==> config.mk <==
export PLATFORM = ihp-sg13g2
export DESIGN_NAME = polaris_gpio_v2
export DESIGN_NICKNAME = d
export VERILOG_FILES = /design/src/rtl/polaris_gpio_pkg.sv /design/src/rtl/polaris_gpio_debounce.sv /design/src/rtl/polaris_gpio_v2.sv
export SDC_FILE = /design/constraint.sdc
export NUM_CORES = 1
export LEC_CHECK = 0
export ABC_AREA = 1
export BUFFER_PORTS_ARGS = -buffer_cell sg13g2_buf_2
export CORE_AREA = 18 18 227 230
export CTS_CLUSTER_DIAMETER = 40
export DETAILED_ROUTE_END_ITERATION = 8
export DIE_AREA = 0 0 245 248
export GPL_ROUTABILITY_DRIVEN = 0
export PLACE_DENSITY = 0.58
export SYNTH_ARGS = -nofsm -noshare
export SYNTH_HDL_FRONTEND = slang
export SYNTH_SLANG_ARGS = --single-unit
==> constraint.sdc <==
create_clock -name gpio_clock_i -period 2.4 [get_ports gpio_clock_i]
set_input_delay 0.24 -clock gpio_clock_i [delete_from_list [all_inputs] [get_ports gpio_clock_i]]
set_output_delay 0.24 -clock gpio_clock_i [all_outputs]
set_load 0.005 [all_outputs]
==> src/rtl/polaris_gpio_pkg.sv <==
// rtl/polaris_gpio_pkg.sv - register map, TileLink opcodes and shared helpers for polaris_gpio_v2
package polaris_gpio_pkg;

    localparam logic [3:0] REG_IN       = 4'h0;
    localparam logic [3:0] REG_OUT      = 4'h1;
    localparam logic [3:0] REG_OUT_SET  = 4'h2;
    localparam logic [3:0] REG_OUT_CLR  = 4'h3;
    localparam logic [3:0] REG_OUT_TGL  = 4'h4;
    localparam logic [3:0] REG_OE       = 4'h5;
    localparam logic [3:0] REG_RISE_EN  = 4'h6;
    localparam logic [3:0] REG_FALL_EN  = 4'h7;
    localparam logic [3:0] REG_IRQ_PEND = 4'h8;
    localparam logic [3:0] REG_IRQ_MASK = 4'h9;
    localparam logic [3:0] REG_DEB_DIV  = 4'hA;

    localparam logic [2:0] PUT_FULL        = 3'd0;
    localparam logic [2:0] PUT_PARTIAL     = 3'd1;
    localparam logic [2:0] GET             = 3'd4;
    localparam logic [2:0] ACCESS_ACK      = 3'd0;
    localparam logic [2:0] ACCESS_ACK_DATA = 3'd1;

    localparam logic [15:0] DEB_DIV_RST = 16'h00FF;

    // Expands the 4-bit byte-lane mask into a 32-bit bit mask.
    function automatic logic [31:0] lane_mask(input logic [3:0] mask);
        return {{8{mask[3]}}, {8{mask[2]}}, {8{mask[1]}}, {8{mask[0]}}};
    endfunction

endpackage

==> src/rtl/polaris_gpio_debounce.sv <==
// rtl/polaris_gpio_debounce.sv - shared prescaler and per-pin 3-sample input filter
// Built only when GPIO_DEBOUNCE_EN is defined.
module polaris_gpio_debounce
    import polaris_gpio_pkg::*;
#(
    parameter int NGPIO = 16
) (
    input  logic             i_clk,
    input  logic             i_rst,
    input  logic [15:0]      i_deb_div,
    input  logic [NGPIO-1:0] i_sync,
    output logic [NGPIO-1:0] o_filt
);

    logic [15:0]           r_cnt;
    logic                  w_tick;
    logic [NGPIO-1:0][2:0] r_samp;
    logic [NGPIO-1:0]      r_filt;

    assign w_tick = (r_cnt == 16'd0);

    always_ff @(posedge i_clk) begin
        if (i_rst) begin
            r_cnt <= DEB_DIV_RST;
        end else if (w_tick) begin
            r_cnt <= i_deb_div;
        end else begin
            r_cnt <= r_cnt - 16'd1;
        end
    end

    // The filtered level only moves once three consecutive tick samples agree.
    always_ff @(posedge i_clk) begin
        if (i_rst) begin
            r_samp <= '0;
            r_filt <= '0;
        end else begin
            for (int i = 0; i < NGPIO; i++) begin
                if (w_tick) begin
                    r_samp[i] <= {r_samp[i][1:0], i_sync[i]};
                end
                if (r_samp[i] == 3'b111) begin
                    r_filt[i] <= 1'b1;
                end else if (r_samp[i] == 3'b000) begin
                    r_filt[i] <= 1'b0;
                end
            end
        end
    end

    assign o_filt = r_filt;

endmodule

==> src/rtl/polaris_gpio_v2.sv <==
// rtl/polaris_gpio_v2.sv - TileLink-UL GPIO controller with edge interrupts
// Optional input debounce filter is enabled by defining GPIO_DEBOUNCE_EN.
module polaris_gpio_v2
    import polaris_gpio_pkg::*;
#(
    parameter int TL_RS       = 4,
    parameter int NGPIO       = 16,
    parameter int SYNC_STAGES = 2
) (
    input  logic             gpio_clock_i,
    input  logic             gpio_reset_i,
    input  logic [2:0]       gpio_a_opcode,
    input  logic [2:0]       gpio_a_param,
    input  logic [3:0]       gpio_a_size,
    input  logic [TL_RS-1:0] gpio_a_source,
    input  logic [5:0]       gpio_a_address,
    input  logic [3:0]       gpio_a_mask,
    input  logic [31:0]      gpio_a_data,
    input  logic             gpio_a_corrupt,
    input  logic             gpio_a_valid,
    output logic             gpio_a_ready,
    output logic [2:0]       gpio_d_opcode,
    output logic [1:0]       gpio_d_param,
    output logic [3:0]       gpio_d_size,
    output logic [TL_RS-1:0] gpio_d_source,
    output logic             gpio_d_denied,
    output logic [31:0]      gpio_d_data,
    output logic             gpio_d_corrupt,
    output logic             gpio_d_valid,
    input  logic             gpio_d_ready,
    output logic [NGPIO-1:0] outputs_o,
    output logic [NGPIO-1:0] t_o,
    input  logic [NGPIO-1:0] inputs_i,
    output logic             irq_o
);

    logic [SYNC_STAGES-1:0][NGPIO-1:0] r_sync;
    logic [NGPIO-1:0] w_sync;
    logic [NGPIO-1:0] w_in;
    logic [NGPIO-1:0] r_prev;
    logic [NGPIO-1:0] r_out;
    logic [NGPIO-1:0] r_oe;
    logic [NGPIO-1:0] r_rise_en;
    logic [NGPIO-1:0] r_fall_en;
    logic [NGPIO-1:0] r_pend;
    logic [NGPIO-1:0] r_mask;
    logic             r_irq;
    logic [2:0]       r_quiet;

    logic             r_d_valid;
    logic [2:0]       r_d_opcode;
    logic [3:0]       r_d_size;
    logic [TL_RS-1:0] r_d_source;
    logic             r_d_denied;
    logic [31:0]      r_d_data;

    logic             w_accept;
    logic             w_is_get;
    logic             w_is_put;
    logic             w_wr_en;
    logic [3:0]       w_word;
    logic [31:0]      w_lanes;
    logic [31:0]      w_wbits;
    logic [NGPIO-1:0] w_wl;
    logic [NGPIO-1:0] w_wb;
    logic [NGPIO-1:0] w_w1c;
    logic [NGPIO-1:0] w_edges;
    logic [31:0]      w_rdata;
    logic             w_unused;

    always_ff @(posedge gpio_clock_i) begin
        if (gpio_reset_i) begin
            r_sync <= '0;
        end else begin
            r_sync[0] <= inputs_i;
            for (int s = 1; s < SYNC_STAGES; s++) begin
                r_sync[s] <= r_sync[s-1];
            end
        end
    end

    assign w_sync = r_sync[SYNC_STAGES-1];

`ifdef GPIO_DEBOUNCE_EN
    logic [15:0] r_deb_div;

    polaris_gpio_debounce #(
        .NGPIO (NGPIO)
    ) u_debounce (
        .i_clk     (gpio_clock_i),
        .i_rst     (gpio_reset_i),
        .i_deb_div (r_deb_div),
        .i_sync    (w_sync),
        .o_filt    (w_in)
    );
`else
    assign w_in = w_sync;
`endif

    assign gpio_a_ready = ~r_d_valid | gpio_d_ready;
    assign w_accept     = gpio_a_valid & gpio_a_ready;
    assign w_word       = gpio_a_address[5:2];
    assign w_is_get     = (gpio_a_opcode == GET);
    assign w_is_put     = (gpio_a_opcode == PUT_FULL) | (gpio_a_opcode == PUT_PARTIAL);
    assign w_wr_en      = w_accept & w_is_put;
    assign w_lanes      = lane_mask(gpio_a_mask);
    assign w_wbits      = gpio_a_data & w_lanes;
    assign w_wl         = w_lanes[NGPIO-1:0];
    assign w_wb         = w_wbits[NGPIO-1:0];
    assign w_w1c        = (w_wr_en && w_word == REG_IRQ_PEND) ? w_wb : '0;

    always_comb begin
        w_rdata = '0;
        case (w_word)
            REG_IN:       w_rdata = 32'(w_in);
            REG_OUT:      w_rdata = 32'(r_out);
            REG_OE:       w_rdata = 32'(r_oe);
            REG_RISE_EN:  w_rdata = 32'(r_rise_en);
            REG_FALL_EN:  w_rdata = 32'(r_fall_en);
            REG_IRQ_PEND: w_rdata = 32'(r_pend);
            REG_IRQ_MASK: w_rdata = 32'(r_mask);
`ifdef GPIO_DEBOUNCE_EN
            REG_DEB_DIV:  w_rdata = 32'(r_deb_div);
`endif
            default:      w_rdata = '0;
        endcase
    end

    always_ff @(posedge gpio_clock_i) begin
        if (gpio_reset_i) begin
            r_out     <= '0;
            r_oe      <= '0;
            r_rise_en <= '0;
            r_fall_en <= '0;
            r_mask    <= '0;
        end else if (w_wr_en) begin
            case (w_word)
                REG_OUT:      r_out     <= (r_out & ~w_wl) | w_wb;
                REG_OUT_SET:  r_out     <= r_out | w_wb;
                REG_OUT_CLR:  r_out     <= r_out & ~w_wb;
                REG_OUT_TGL:  r_out     <= r_out ^ w_wb;
                REG_OE:       r_oe      <= (r_oe & ~w_wl) | w_wb;
                REG_RISE_EN:  r_rise_en <= (r_rise_en & ~w_wl) | w_wb;
                REG_FALL_EN:  r_fall_en <= (r_fall_en & ~w_wl) | w_wb;
                REG_IRQ_MASK: r_mask    <= (r_mask & ~w_wl) | w_wb;
                default: ;
            endcase
        end
    end

`ifdef GPIO_DEBOUNCE_EN
    always_ff @(posedge gpio_clock_i) begin
        if (gpio_reset_i) begin
            r_deb_div <= DEB_DIV_RST;
        end else if (w_wr_en && w_word == REG_DEB_DIV) begin
            r_deb_div <= (r_deb_div & ~w_lanes[15:0]) | w_wbits[15:0];
        end
    end
`endif

    // Edges stay gated until the synchroniser has flushed the levels present at reset.
    assign w_edges = (r_quiet != 3'd0) ? '0 :
                     ((w_in & ~r_prev & r_rise_en) | (~w_in & r_prev & r_fall_en));

    always_ff @(posedge gpio_clock_i) begin
        if (gpio_reset_i) begin
            r_prev  <= '0;
            r_pend  <= '0;
            r_irq   <= 1'b0;
            r_quiet <= 3'(SYNC_STAGES + 1);
        end else begin
            r_prev <= w_in;
            r_pend <= (r_pend & ~w_w1c) | w_edges;
            r_irq  <= |(r_pend & r_mask);
            if (r_quiet != 3'd0) begin
                r_quiet <= r_quiet - 3'd1;
            end
        end
    end

    always_ff @(posedge gpio_clock_i) begin
        if (gpio_reset_i) begin
            r_d_valid  <= 1'b0;
            r_d_opcode <= ACCESS_ACK;
            r_d_size   <= '0;
            r_d_source <= '0;
            r_d_denied <= 1'b0;
            r_d_data   <= '0;
        end else if (w_accept) begin
            r_d_valid  <= 1'b1;
            r_d_size   <= gpio_a_size;
            r_d_source <= gpio_a_source;
            if (w_is_get) begin
                r_d_opcode <= ACCESS_ACK_DATA;
                r_d_denied <= 1'b0;
                r_d_data   <= w_rdata;
            end else begin
                r_d_opcode <= ACCESS_ACK;
                r_d_denied <= ~w_is_put;
                r_d_data   <= '0;
            end
        end else if (gpio_d_ready) begin
            r_d_valid <= 1'b0;
        end
    end

    assign gpio_d_valid   = r_d_valid;
    assign gpio_d_opcode  = r_d_opcode;
    assign gpio_d_param   = 2'b00;
    assign gpio_d_size    = r_d_size;
    assign gpio_d_source  = r_d_source;
    assign gpio_d_denied  = r_d_denied;
    assign gpio_d_data    = r_d_data;
    assign gpio_d_corrupt = 1'b0;

    assign outputs_o = r_out;
    assign t_o       = ~r_oe;
    assign irq_o     = r_irq;

    assign w_unused = ^{gpio_a_param, gpio_a_corrupt, gpio_a_address[1:0], w_wbits, w_lanes};

endmodule

==> out/metrics.csv, run 1 <==
stage,metric,value,unit
status,run_status,"complete, but fails checks",
status,violations,fanout limit,
setup_path,ff2ff_setup_slack,0.98,ns
timing,fmax,0.704,GHz
yosys,synth_seq_cells,175,
route,wl_metal3,19200,um
timing,worst_slew_pin_slew,0.386,ns
timing,period_share,0.592,
setup_path,cp_max_fo,8,
final_layout,nets,1670,
setup_path,crit_path_start_kind,flop,
timing,setup_violations,0,
cts,numCtsBuffers,49,
yosys,yosysTopAreaCell,dfrbpq_1,
setup_path,crit_chain,"a21oi_2, nand3b_1, buf_1, nor2_2, buf_1, nand3_1, nand2_1, nor2_1",
floorplanning,io_pins,159,
setup_path,end_kind,flop,
global_routing,grt_overflow,0,
final_layout,syn_to_final_growth,23.0,%
global_routing,grt_pass1_vias,8593,
route,via_per_inst,5.13,
timing,setup_tns,0,ns
timing,hold_violations,0,
global_routing,antenna_found_initial,0,
final_layout,stdcell_area,0.0213,mm2
yosys,synthMuxAreaShare,0,
cts,cts_tree,done,
floorplanning,core-area,0.0433,mm2
cts,cts_root_buf,buf_8,
setup_path,cp_slowest_cell,nand3b_1,
yosys,synthXorXnorAreaFrac,0,
route,vias,8234,
yosys,synth_area_leaders,"dfrbpq_1, nand2_1, nor2_1, nand3_1, a21oi_1",
floorplanning,start_util,0.399,
final_layout,ff_latch_area,0.00857,mm2
global_routing,grt_max_degree,17,
placement,port_buffers,113,
yosys,yosys.area.top_type_share,0.495,
floorplanning,die_y,248,um
yosys,yosysWarnings,1,
floorplanning,rows,55,
pwr,irDropWorstVdd,14100,uV
cts,cts_setup_buffers,0,
final_layout,multi_input_area,0.00734,mm2
setup_path,crit_top_cell,buf_1,
timing,drv_slew,0,
yosys,yosysMostFrequentCell,nand2_1,
route,wl_metal2,19500,um
final_layout,nFillCells,2676,
final_layout,antenna_cells,0,
route,drt.antenna.violating_nets,0,
route,drc_errors,0,
cts,clk_path_buf_depth,3,
timing,finClkSkew,0.0187,ns
timing,post-route-min-period,1.42,ns
yosys,synth.cell_area,0.0173,mm2
timing,drv_fanout,1,
floorplanning,taps,0,
floorplanning,die_w,245,um
pwr,p_per_area,345,mW/mm2
setup_path,required,2.67,ns
final_layout,drive_gt1_frac,0.140,
global_routing,grt_usage,0.0858,
pwr,p_leak,1450,nW
yosys,ys.flop_type,dfrbpq_1,
yosys,synth_comb_area_leader,simple AND/OR/NAND/NOR gates,
yosys,syn_area_per_cell,14.2,um2
timing,slew_headroom,0.846,
route,drt-initial-drc-count,320,
cts,cts-htree-levels,5,
yosys,synth_common_cells,"nand2_1, nor2_1, dfrbpq_1",
setup_path,worst-endpoint-arrival,1.69,ns
global_routing,grt_pass1_wl,59700,um
yosys,netlist_instances,1221,
route,routed_wl,39300,um
timing,rsz0062_at_grt,false,
placement,placed_area,0.0194,mm2
placement,dp_hpwl,31500,um
route,wl_metal4,591,um
setup_path,path_class,reg -> reg,
pwr,p_total,7.35,mW
route,dr.pass1.iters,4,
yosys,yosys.area_share.simple,0.361,
yosys,synth_compound_area_frac,0.0632,
floorplanning,dieArea,0.0608,mm2
cts,clkTransAtPathRegs,0.03,ns
yosys,synth_cell_types,26,
worst_hold_path,hold_path_class,in -> reg,
yosys,yosysSeqAreaShare,0.495,
job,cap_viol_max_count,0,
cts,clk_latency,0.38,ns
route,wl_per_cell,24.5,um
cts,clock-sinks,175,
setup_path,critical_path.max_stage_delay,0.21,ns
-- critical path, delay by kind of cell, from the launching register on --
kind | cells | cell delay [ns]
flip-flops | 1 | 0.20
buffers and inverters | 2 | 0.42
AND/OR/NAND/NOR | 5 | 0.56
AO/OA/AOI/OAI | 1 | 0.11
-- placed cells by master (no fill, tap or decap), drive strengths merged --
master       count
tielo           21
and2             8
dlygate4sd3     16
dfrbpq         175
nand3b           5
tiehi          175
a21oi           76
nand3          145
nor3             5
nor2           235
nand4            4
buf            258
o21ai           44
nor2b           64
nand2          259
inv             83
nand2b          32
nor4             1
-- what timing repair did --
action / 4_1_cts / 5_1_grt
setup endpoints to repair: 0 / 0
hold buffers: 2 / 14
endpoints found under the hold margin: 2 / 14
resized for setup: 0 / 0
-- final timing paths --
path,from,endpoint,depth (start not counted)
setup reg to reg,gpio_d_valid$_SDFFE_PP0P_,r_oe[6]$_SDFFE_PP0P_,8
hold reg to reg,r_sync[7]$_SDFF_PP0_,w_in[7]$_SDFF_PP0_,1
setup / recovery,gpio_d_valid$_SDFFE_PP0P_,r_oe[6]$_SDFFE_PP0P_,8
hold / removal,inputs_i[7],r_sync[7]$_SDFF_PP0_,2
-- where the power goes --
part           total, mW  switching (mW)  internal, mW
clock network       2.98           0.983          2.00
registers           4.03          0.0204          4.01
logic              0.340           0.216         0.124
-- metal layers --
| metal | track usage | share of wire |
|---|---|---|
| Metal5 | 0 | 0 |
| Metal2 | 0.195 | 0.50 |
| Metal4 | 0 | 0.015 |
| Metal3 | 0.152 | 0.49 |
-- kinds of logic (layout without fill, tap and decap cells) --
group	count (synthesis)	after routing
other	2	196
buffers and inverters	166	357
flip-flops	175	175
AND/OR/NAND/NOR	758	758
AO/OA/AOI/OAI	120	120
-- layout make-up --
type	instances	area share
clock buffer	49	0.0707
tie	196	0.0668
timing repair buffer	225	0.0933
clock inverter	15	0.00384
multi-input combinational	878	0.345
sequential	175	0.403
inverter	68	0.0175
-- per-stage QoR --
step,setup WS [ns],utilization,hold WS (ns),std cells
after floorplan,1.30,-,0.246,1415
after global placement,0.726,0.449,0.249,1526
after detailed placement,0.713,0.449,0.249,1526
after CTS,0.962,0.486,0.000674,1592
after global routing,0.816,0.491,0.00165,1606
final,0.979,0.491,0.0240,1606
-- sequential cells by signal (all words and copies together) (netlist names) --
register,count
gpio_d_data,16
outputs_o,16
r_fall_en,16
r_mask,16
r_oe,16
r_pend,16
r_prev,16
r_rise_en,16
r_sync,16
w_in,16
gpio_d_size,4
gpio_d_source,4
r_quiet,3
gpio_d_denied,1
gpio_d_opcode,1
gpio_d_valid,1
irq_o,1
No activity file was read; power rests on OpenSTA's default activity.
==> run 2, diff against run 1 <==
Clock period 2.4 ns to 1.4 ns, I/O delays scaled along.
==> run 2 against run 1 <==
Net effect:
- the flow still finishes with violations (fanout limit)
- setup slack got worse by 0.87 ns
- flip-flop and latch count unchanged
- non-clock buffer count increased by 31
- critical endpoint is now gpio_d_valid$_SDFFE_PP0P_
- combinational power increased by 91%
- register-to-register slack got worse by 0.84 ns
- hold slack improved by 0.028 ns
- highest routed layer is now Metal5
- core utilization increased by 1.3 points
==> out/metrics.csv, run 2 (synthesized netlist as in run 1, its figures left out) <==
stage,metric,value,unit,change
status,run_status,"complete, but fails checks",,
status,violations,fanout limit,,
global_routing,grt_usage,0.0864,,+0.000660
pwr,p_per_area,581,mW/mm2,+68%
placement,dp_hpwl,31400,um,-0.33%
setup_path,path_class,in -> reg,,
worst_hold_path,hold_path_class,in -> reg,,
timing,setup_tns,0,ns,unchanged
placement,place_ws,0.0874,ns,-0.625 ns
worst_hold_path,hp-start,gpio_a_data[0],,
route,wl_metal3,19400,um,+1.1%
final_layout,nFillCells,2574,,-3.8%
global_routing,antenna_found_initial,0,,unchanged
timing,slew_headroom,0.858,,+0.0118
setup_path,cp_max_fo,8,,unchanged
pwr,p_leak,1440,nW,-0.55%
final_layout,multi_input_area,0.00735,mm2,about the same
timing,drv_fanout,1,,unchanged
route,drt-initial-drc-count,376,,+18%
timing,drv_slew,0,,unchanged
floorplanning,start_util,0.399,,unchanged
cts,clk_latency,0.38,ns,about the same
route,wl_metal2,19300,um,-0.89%
route,wl_per_cell,24.2,um,-1.3%
timing,fmax,0.774,GHz,
floorplanning,taps,0,,unchanged
cts,clk_path_buf_depth,3,,unchanged
route,wl_metal4,767,um,+30%
global_routing,grt_max_degree,17,,unchanged
placement,dp_cells,1545,,+1.2%
cts,clock-sinks,175,,unchanged
timing,period_share,0.923,,
final_layout,drive_gt1_frac,0.162,,+0.0218
floorplanning,dieArea,0.0608,mm2,unchanged
setup_path,ff2ff_setup_slack,0.14,ns,-0.84 ns
route,via_per_inst,5.19,,+1.3%
final_layout,nets,1701,,+1.9%
timing,worst_slew_pin_slew,0.356,ns,-0.0296 ns
route,routed_wl,39500,um,+0.58%
final_layout,antenna_cells,0,,unchanged
placement,port_buffers,113,,unchanged
final_layout,stdcell_area,0.0219,mm2,+2.7%
floorplanning,die_w,245,um,unchanged
worst_hold_path,hold_depth,5,,+3
cts,numCtsBuffers,49,,unchanged
final_layout,layout_common_cells,"nand2_1, nor2_1, dfrbpq_1, tiehi, nand3_1",,
final_layout,ff_latch_area,0.00857,mm2,unchanged
setup_path,required,1.66,ns,-1.01 ns
setup_path,reg2reg_to,r_fall_en[2]$_SDFFE_PP0P_,,
cts,cts_setup_buffers,0,,unchanged
floorplanning,io_pins,159,,unchanged
floorplanning,core-area,0.0433,mm2,unchanged
final_layout,final_common_cell,nand2_1,,
setup_path,crit_path_start_kind,input port,,
global_routing,grt_overflow,0,,unchanged
timing,setup_slack,0.108,ns,-0.871 ns
final_layout,syn_to_final_growth,26.3,%,
job,cap_viol_max_count,0,,unchanged
final_layout,finalNonFillerCells,1637,,+1.9%
timing,post-route-min-period,1.29,ns,
setup_path,worst-endpoint-arrival,1.55,ns,-0.14 ns
setup_path,end_kind,flop,,
route,drc_errors,0,,unchanged
timing,rsz0062_at_grt,true,,
route,vias,8502,,+3.3%
cts,cts_tree,done,,
worst_hold_path,hold_end,outputs_o[0]$_SDFFE_PP0P_,,
placement,placed_area,0.0198,mm2,+1.9%
timing,finClkSkew,0.0147,ns,-0.00398 ns
floorplanning,rows,55,,unchanged
pwr,irDropWorstVdd,21100,uV,+50%
global_routing,grt_pass1_vias,8836,,+2.8%
route,dr.pass1.iters,5,,+1
cts,cts-htree-levels,5,,unchanged
setup_path,r2r_start,gpio_d_valid$_SDFFE_PP0P_,,
timing,setup_violations,0,,unchanged
timing,hold_violations,0,,unchanged
setup_path,rr_worst_depth,8,,unchanged
cts,clkTransAtPathRegs,0.03,ns,about the same
route,drt.antenna.violating_nets,0,,unchanged
cts,cts_root_buf,buf_8,,
floorplanning,die_y,248,um,unchanged
global_routing,grt_pass1_wl,60200,um,+0.82%
==> run 2: power breakdown <==
group          switching, mW  internal (mW)  total (mW)
Combinational          0.381          0.269       0.650
Sequential            0.0341           6.87        6.90
Clock                   1.71           3.42        5.14
Total                   2.13           10.6        12.7
==> run 2: worst max-delay path, stage by stage <==
cell,delay [ns]
dlygate4sd3_1,0.35
buf_2,0.14
buf_2,0.15
buf_1,0.14
buf_1,0.20
a21oi_1,0.06
dlygate4sd3_1,0.39
==> run 2: worst max path at each step <==
stage                                         start                           to  depth (start not counted)
after floorplan                   gpio_a_address[4]   outputs_o[14]$_SDFFE_PP0P_                         12
after global placement            gpio_a_address[4]  gpio_d_data[6]$_SDFFE_PP0P_                         10
after detailed placement          gpio_a_address[4]  gpio_d_data[5]$_SDFFE_PP0P_                         10
after CTS                 gpio_d_valid$_SDFFE_PP0P_    r_rise_en[5]$_SDFFE_PP0P_                          7
after global routing      gpio_d_valid$_SDFFE_PP0P_   r_fall_en[10]$_SDFFE_PP0P_                          8
final                                  gpio_reset_i    gpio_d_valid$_SDFFE_PP0P_                          7
==> run 2: routing by layer <==
layer,vias up,track usage,part of all wire
Metal2,3760,0.195,0.49
Metal5,-,0,0.00051
Metal3,126,0.154,0.49
Metal1,4614,-,-
Metal4,2,0,0.019
==> run 2: cell type report <==
class,instances,share of cell area
flip-flops and latches,175,0.392
multi-input cells,878,0.336
repair buffers,256,0.117
clock buffers,49,0.0688
tie cells,196,0.0651
inverters,68,0.0170
clock inverters,15,0.00374
==> run 2: metrics by stage <==
stage	power, mW	hold WS, ns	utilization
final	12.7	0.0521	0.505
after global routing	13.0	0.0248	0.505
after CTS	12.7	0.0231	0.504
after detailed placement	7.55	0.249	0.457
after global placement	7.55	0.250	0.457
after floorplan	7.32	0.230	-
==> run 2: timing repair <==
action	4_1_cts	5_1_grt
resized for setup	0	9
hold buffers	28	0
endpoints found under the setup margin	0	18
endpoints found under the hold margin	30	0
==> run 3, diff against run 2 <==
Settings changed: CORE_AREA 18 18 227 230 to 18 18 228 231, DIE_AREA 0 0 245 248 to 0 0 246 249, SYNTH_HIERARCHICAL set to 1.
==> run 3 against run 2 <==
Net effect:
- the flow still finishes with violations (fanout limit)
- synthesized area grew 0.18%
- via count is 0.13% higher
- synthesized cell count did not move
- largest cell class unchanged
- critical endpoint is now r_oe[2]$_SDFFE_PP0P_
- die area increased by 0.81%
- routed wire length is 1.2% lower
- fmax is 3.0% higher
- combinational power fell by 4.0%
- non-clock buffer count down 7
- flip-flop and latch count unchanged
- highest routed layer unchanged
==> out/metrics.csv, run 3 <==
stage,metric,value,unit,change
status,run_status,"complete, but fails checks",,
status,violations,fanout limit,,
final_layout,antenna_cells,0,,unchanged
timing,finClkSkew,0.00938,ns,-0.00532 ns
timing,period_share,0.896,,-0.0267
setup_path,crit_chain,"dlygate4sd3_1, buf_2, inv_1, a21oi_2, nand3b_1, buf_2, nor2_2, buf_1, nand3_1, nand2_1, nor2_1",,
timing,setup_violations,0,,unchanged
global_routing,grt_util_metal2,0.197,,+0.00141
final_layout,syn_to_final_growth,25.2,%,
timing,post-route-min-period,1.26,ns,-0.0374 ns
setup_path,crit_cells,11,,+4
pwr,p_int,10.5,mW,-0.20%
timing,drv_slew,0,,unchanged
timing,setup_slack,0.145,ns,+0.0374 ns
global_routing,grtUsagemetal3,0.146,,-0.00891
cts,clk_path_buf_depth,3,,unchanged
global_routing,grt_max_degree,17,,unchanged
global_routing,antenna_found_initial,0,,unchanged
final_layout,multi_input_area,0.00735,mm2,about the same
yosys,synth_seq_cells,175,,unchanged
pwr,p_per_area,582,mW/mm2,+0.33%
job,cap_viol_max_count,0,,unchanged
route,via_per_inst,5.22,,+0.56%
route,wl_metal2,19400,um,+0.19%
yosys,yosys.area.top_type_share,0.495,,-0.000882
timing,slew_headroom,0.856,,-0.00210
route,drt.antenna.violating_nets,0,,unchanged
placement,port_buffers,113,,unchanged
pwr,swShare,0.166,,-0.00162
cts,clkTransAtPathRegs,0.03,ns,about the same
setup_path,end_kind,flop,,
placement,place_ws,0.0605,ns,-0.0268 ns
setup_path,path_class,in -> reg,,
timing,setup_tns,0,ns,unchanged
global_routing,busiest_layer,Metal2,,
yosys,yosysWarnings,3,,+2
setup_path,crit_start,gpio_a_valid,,
final_layout,layout_common_cells,"nand2_1, nor2_1, dfrbpq_1, tiehi, nand3_1",,
cts,cts_root_buf,buf_8,,
yosys,synth_common_cells,"nand2_1, nor2_1, dfrbpq_1",,
setup_path,ff2ff_setup_slack,0.17,ns,+0.03 ns
timing,fmax,0.797,GHz,+3.0%
pwr,clkPwrFrac,0.404,,about the same
setup_path,crit_top_cell,buf_2,,
setup_path,required,1.66,ns,about the same
setup_path,cp_num_buf_inv,5,,-1
floorplanning,die_w,246,um,+0.41%
pwr,p_seq_frac,0.546,,+0.002
global_routing,grt.metal4_usage,0,,unchanged
cts,numCtsBuffers,49,,unchanged
route,dr.pass1.iters,5,,unchanged
global_routing,grt_overflow,0,,unchanged
setup_path,worst-endpoint-arrival,1.51,ns,-0.04 ns
yosys,synth_area_leaders,"dfrbpq_1, nand2_1, nor2_1, nand3_1, a21oi_1",,
timing,rsz0062_at_grt,false,,
pwr,p_switching,2.10,mW,-1.4%
floorplanning,io_pins,159,,unchanged
worst_hold_path,hold_path_class,in -> reg,,
cts,ctsResizeCount,0,,unchanged
yosys,yosysTopAreaCell,dfrbpq_1,,
floorplanning,core-area,0.0444,mm2,+2.5%
final_layout,nets,1694,,-0.41%
timing,drv_fanout,1,,unchanged
cts,cts_tree,done,,
pwr,combinationalPowerShare,0.049,,-0.002
setup_path,reg2reg_to,r_oe[2]$_SDFFE_PP0P_,,
cts,cts-htree-levels,5,,unchanged
yosys,ys.flop_type,dfrbpq_1,,
final_layout,fin_util,0.489,,-0.0160
setup_path,cp_slowest_cell,dlygate4sd3_1,,
setup_path,cp_max_fo,8,,unchanged
final_layout,ff_latch_area,0.00857,mm2,unchanged
route,wl_metal3,18900,um,-2.8%
setup_path,r2r_start,gpio_d_valid$_SDFFE_PP0P_,,
setup_path,critical-path-top-delay-family,buffers and inverters,,
setup_path,rr_worst_depth,8,,unchanged
yosys,synth_cell_types,26,,unchanged
route,routed_wl,39000,um,-1.2%
floorplanning,start_util,0.390,,-0.00913
global_routing,grt_pass1_vias,8639,,-2.2%
yosys,yosysSeqAreaShare,0.495,,-0.000882
yosys,yosysMostFrequentCell,nand2_1,,
setup_path,crit_path_start_kind,input port,,
yosys,synth.cell_area,0.0173,mm2,+0.18%
route,drt-initial-drc-count,451,,+20%
yosys,syn_area_per_cell,14.2,um2,+0.18%
timing,hold_violations,0,,unchanged
final_layout,final_common_cell,nand2_1,,
setup_path,crit_path_end,r_oe[2]$_SDFFE_PP0P_,,
timing,hold_slack,0.0455,ns,-0.00655 ns
cts,clock-sinks,175,,unchanged
pwr,p_leak,1510,nW,+5.0%
placement,dp_hpwl,31100,um,-1.1%
final_layout,nFillCells,2703,,+5.0%
cts,hold_buffers,28,,unchanged
timing,worst_slew_pin_slew,0.361,ns,+0.00525 ns
cts,cts_setup_buffers,0,,unchanged
floorplanning,dieArea,0.0613,mm2,+0.81%
setup_path,critical_path.max_stage_delay,0.35,ns,-0.04 ns
route,wl_metal4,731,um,-4.7%
route,wl_per_cell,24.0,um,-0.81%
floorplanning,rows,56,,+1.8%
global_routing,grt_pass1_wl,59300,um,-1.6%
route,vias,8513,,+0.13%
global_routing,grt_usage,0.0842,,-0.00222
floorplanning,die_y,249,um,+0.40%
cts,clk_latency,0.37,ns,about the same
pwr,irDropWorstVdd,10700,uV,-49%
route,drc_errors,0,,unchanged
floorplanning,taps,0,,unchanged
final_layout,drive_gt1_frac,0.152,,-0.00973
yosys,netlist_instances,1221,,unchanged
run 3: kinds of logic after synthesis:
kind of cell,after synthesis,synth area share
AOI/OAI and AO/OA,120,0.0631
buffers and inverters,166,0.0805
DFF,175,0.495
other,2,0.000837
and+or+nand+nor,758,0.361
run 3: tightest hold or removal path: cells and delay by family:
kind / cells / cell delay (ns)
AOI/OAI and AO/OA: 1 / 0.06
buffers and inverters: 1 / 0.07
and+or+nand+nor: 2 / 0.10
run 3: how the worst min path moves through the flow:
stage,start,endpoint,depth (start not counted)
finish,gpio_a_opcode[1],gpio_d_opcode[0]$_SDFFE_PP0P_,4
global placement,r_sync[3]$_SDFF_PP0_,w_in[3]$_SDFF_PP0_,1
floorplan,inputs_i[0],r_sync[0]$_SDFF_PP0_,1
detailed placement,r_sync[3]$_SDFF_PP0_,w_in[3]$_SDFF_PP0_,1
CTS,gpio_a_opcode[1],gpio_d_opcode[0]$_SDFFE_PP0P_,4
global route,gpio_a_opcode[1],gpio_d_opcode[0]$_SDFFE_PP0P_,4
run 3: through the flow:
stage / total power [mW] / instance area, um2 / instances
final: 12.6 / 21700 / 1630
after global routing: 13.0 / 21700 / 1630
after CTS: 12.7 / 21700 / 1630
after detailed placement: 7.53 / 19700 / 1538
after global placement: 7.52 / 19700 / 1538
after floorplan: 7.33 / 18700 / 1415
run 3: area by class of cell:
| cell class | instances | area share |
|---|---|---|
| Clock buffer | 49 | 0.0693 |
| Clock inverter | 15 | 0.00376 |
| Inverter | 68 | 0.0171 |
| Multi-Input combinational cell | 878 | 0.339 |
| Sequential cell | 175 | 0.395 |
| Tie cell | 196 | 0.0655 |
| Timing Repair Buffer | 249 | 0.111 |
run 3: power by group through the flow:
stage | clock, mW | sequential [mW] | combinational, mW
after floorplan | 0 | 6.95 | 0.376
after global placement | 0 | 6.96 | 0.560
after detailed placement | 0 | 6.96 | 0.563
after CTS | 5.18 | 6.90 | 0.613
after global routing | 5.41 | 6.91 | 0.695
final | 5.11 | 6.90 | 0.624
run 3: per-layer routing:
layer | share of wire | up-vias
Metal5 | 0.0019 | -
Metal4 | 0.019 | 4
Metal3 | 0.48 | 128
Metal2 | 0.50 | 3776
Metal1 | - | 4605
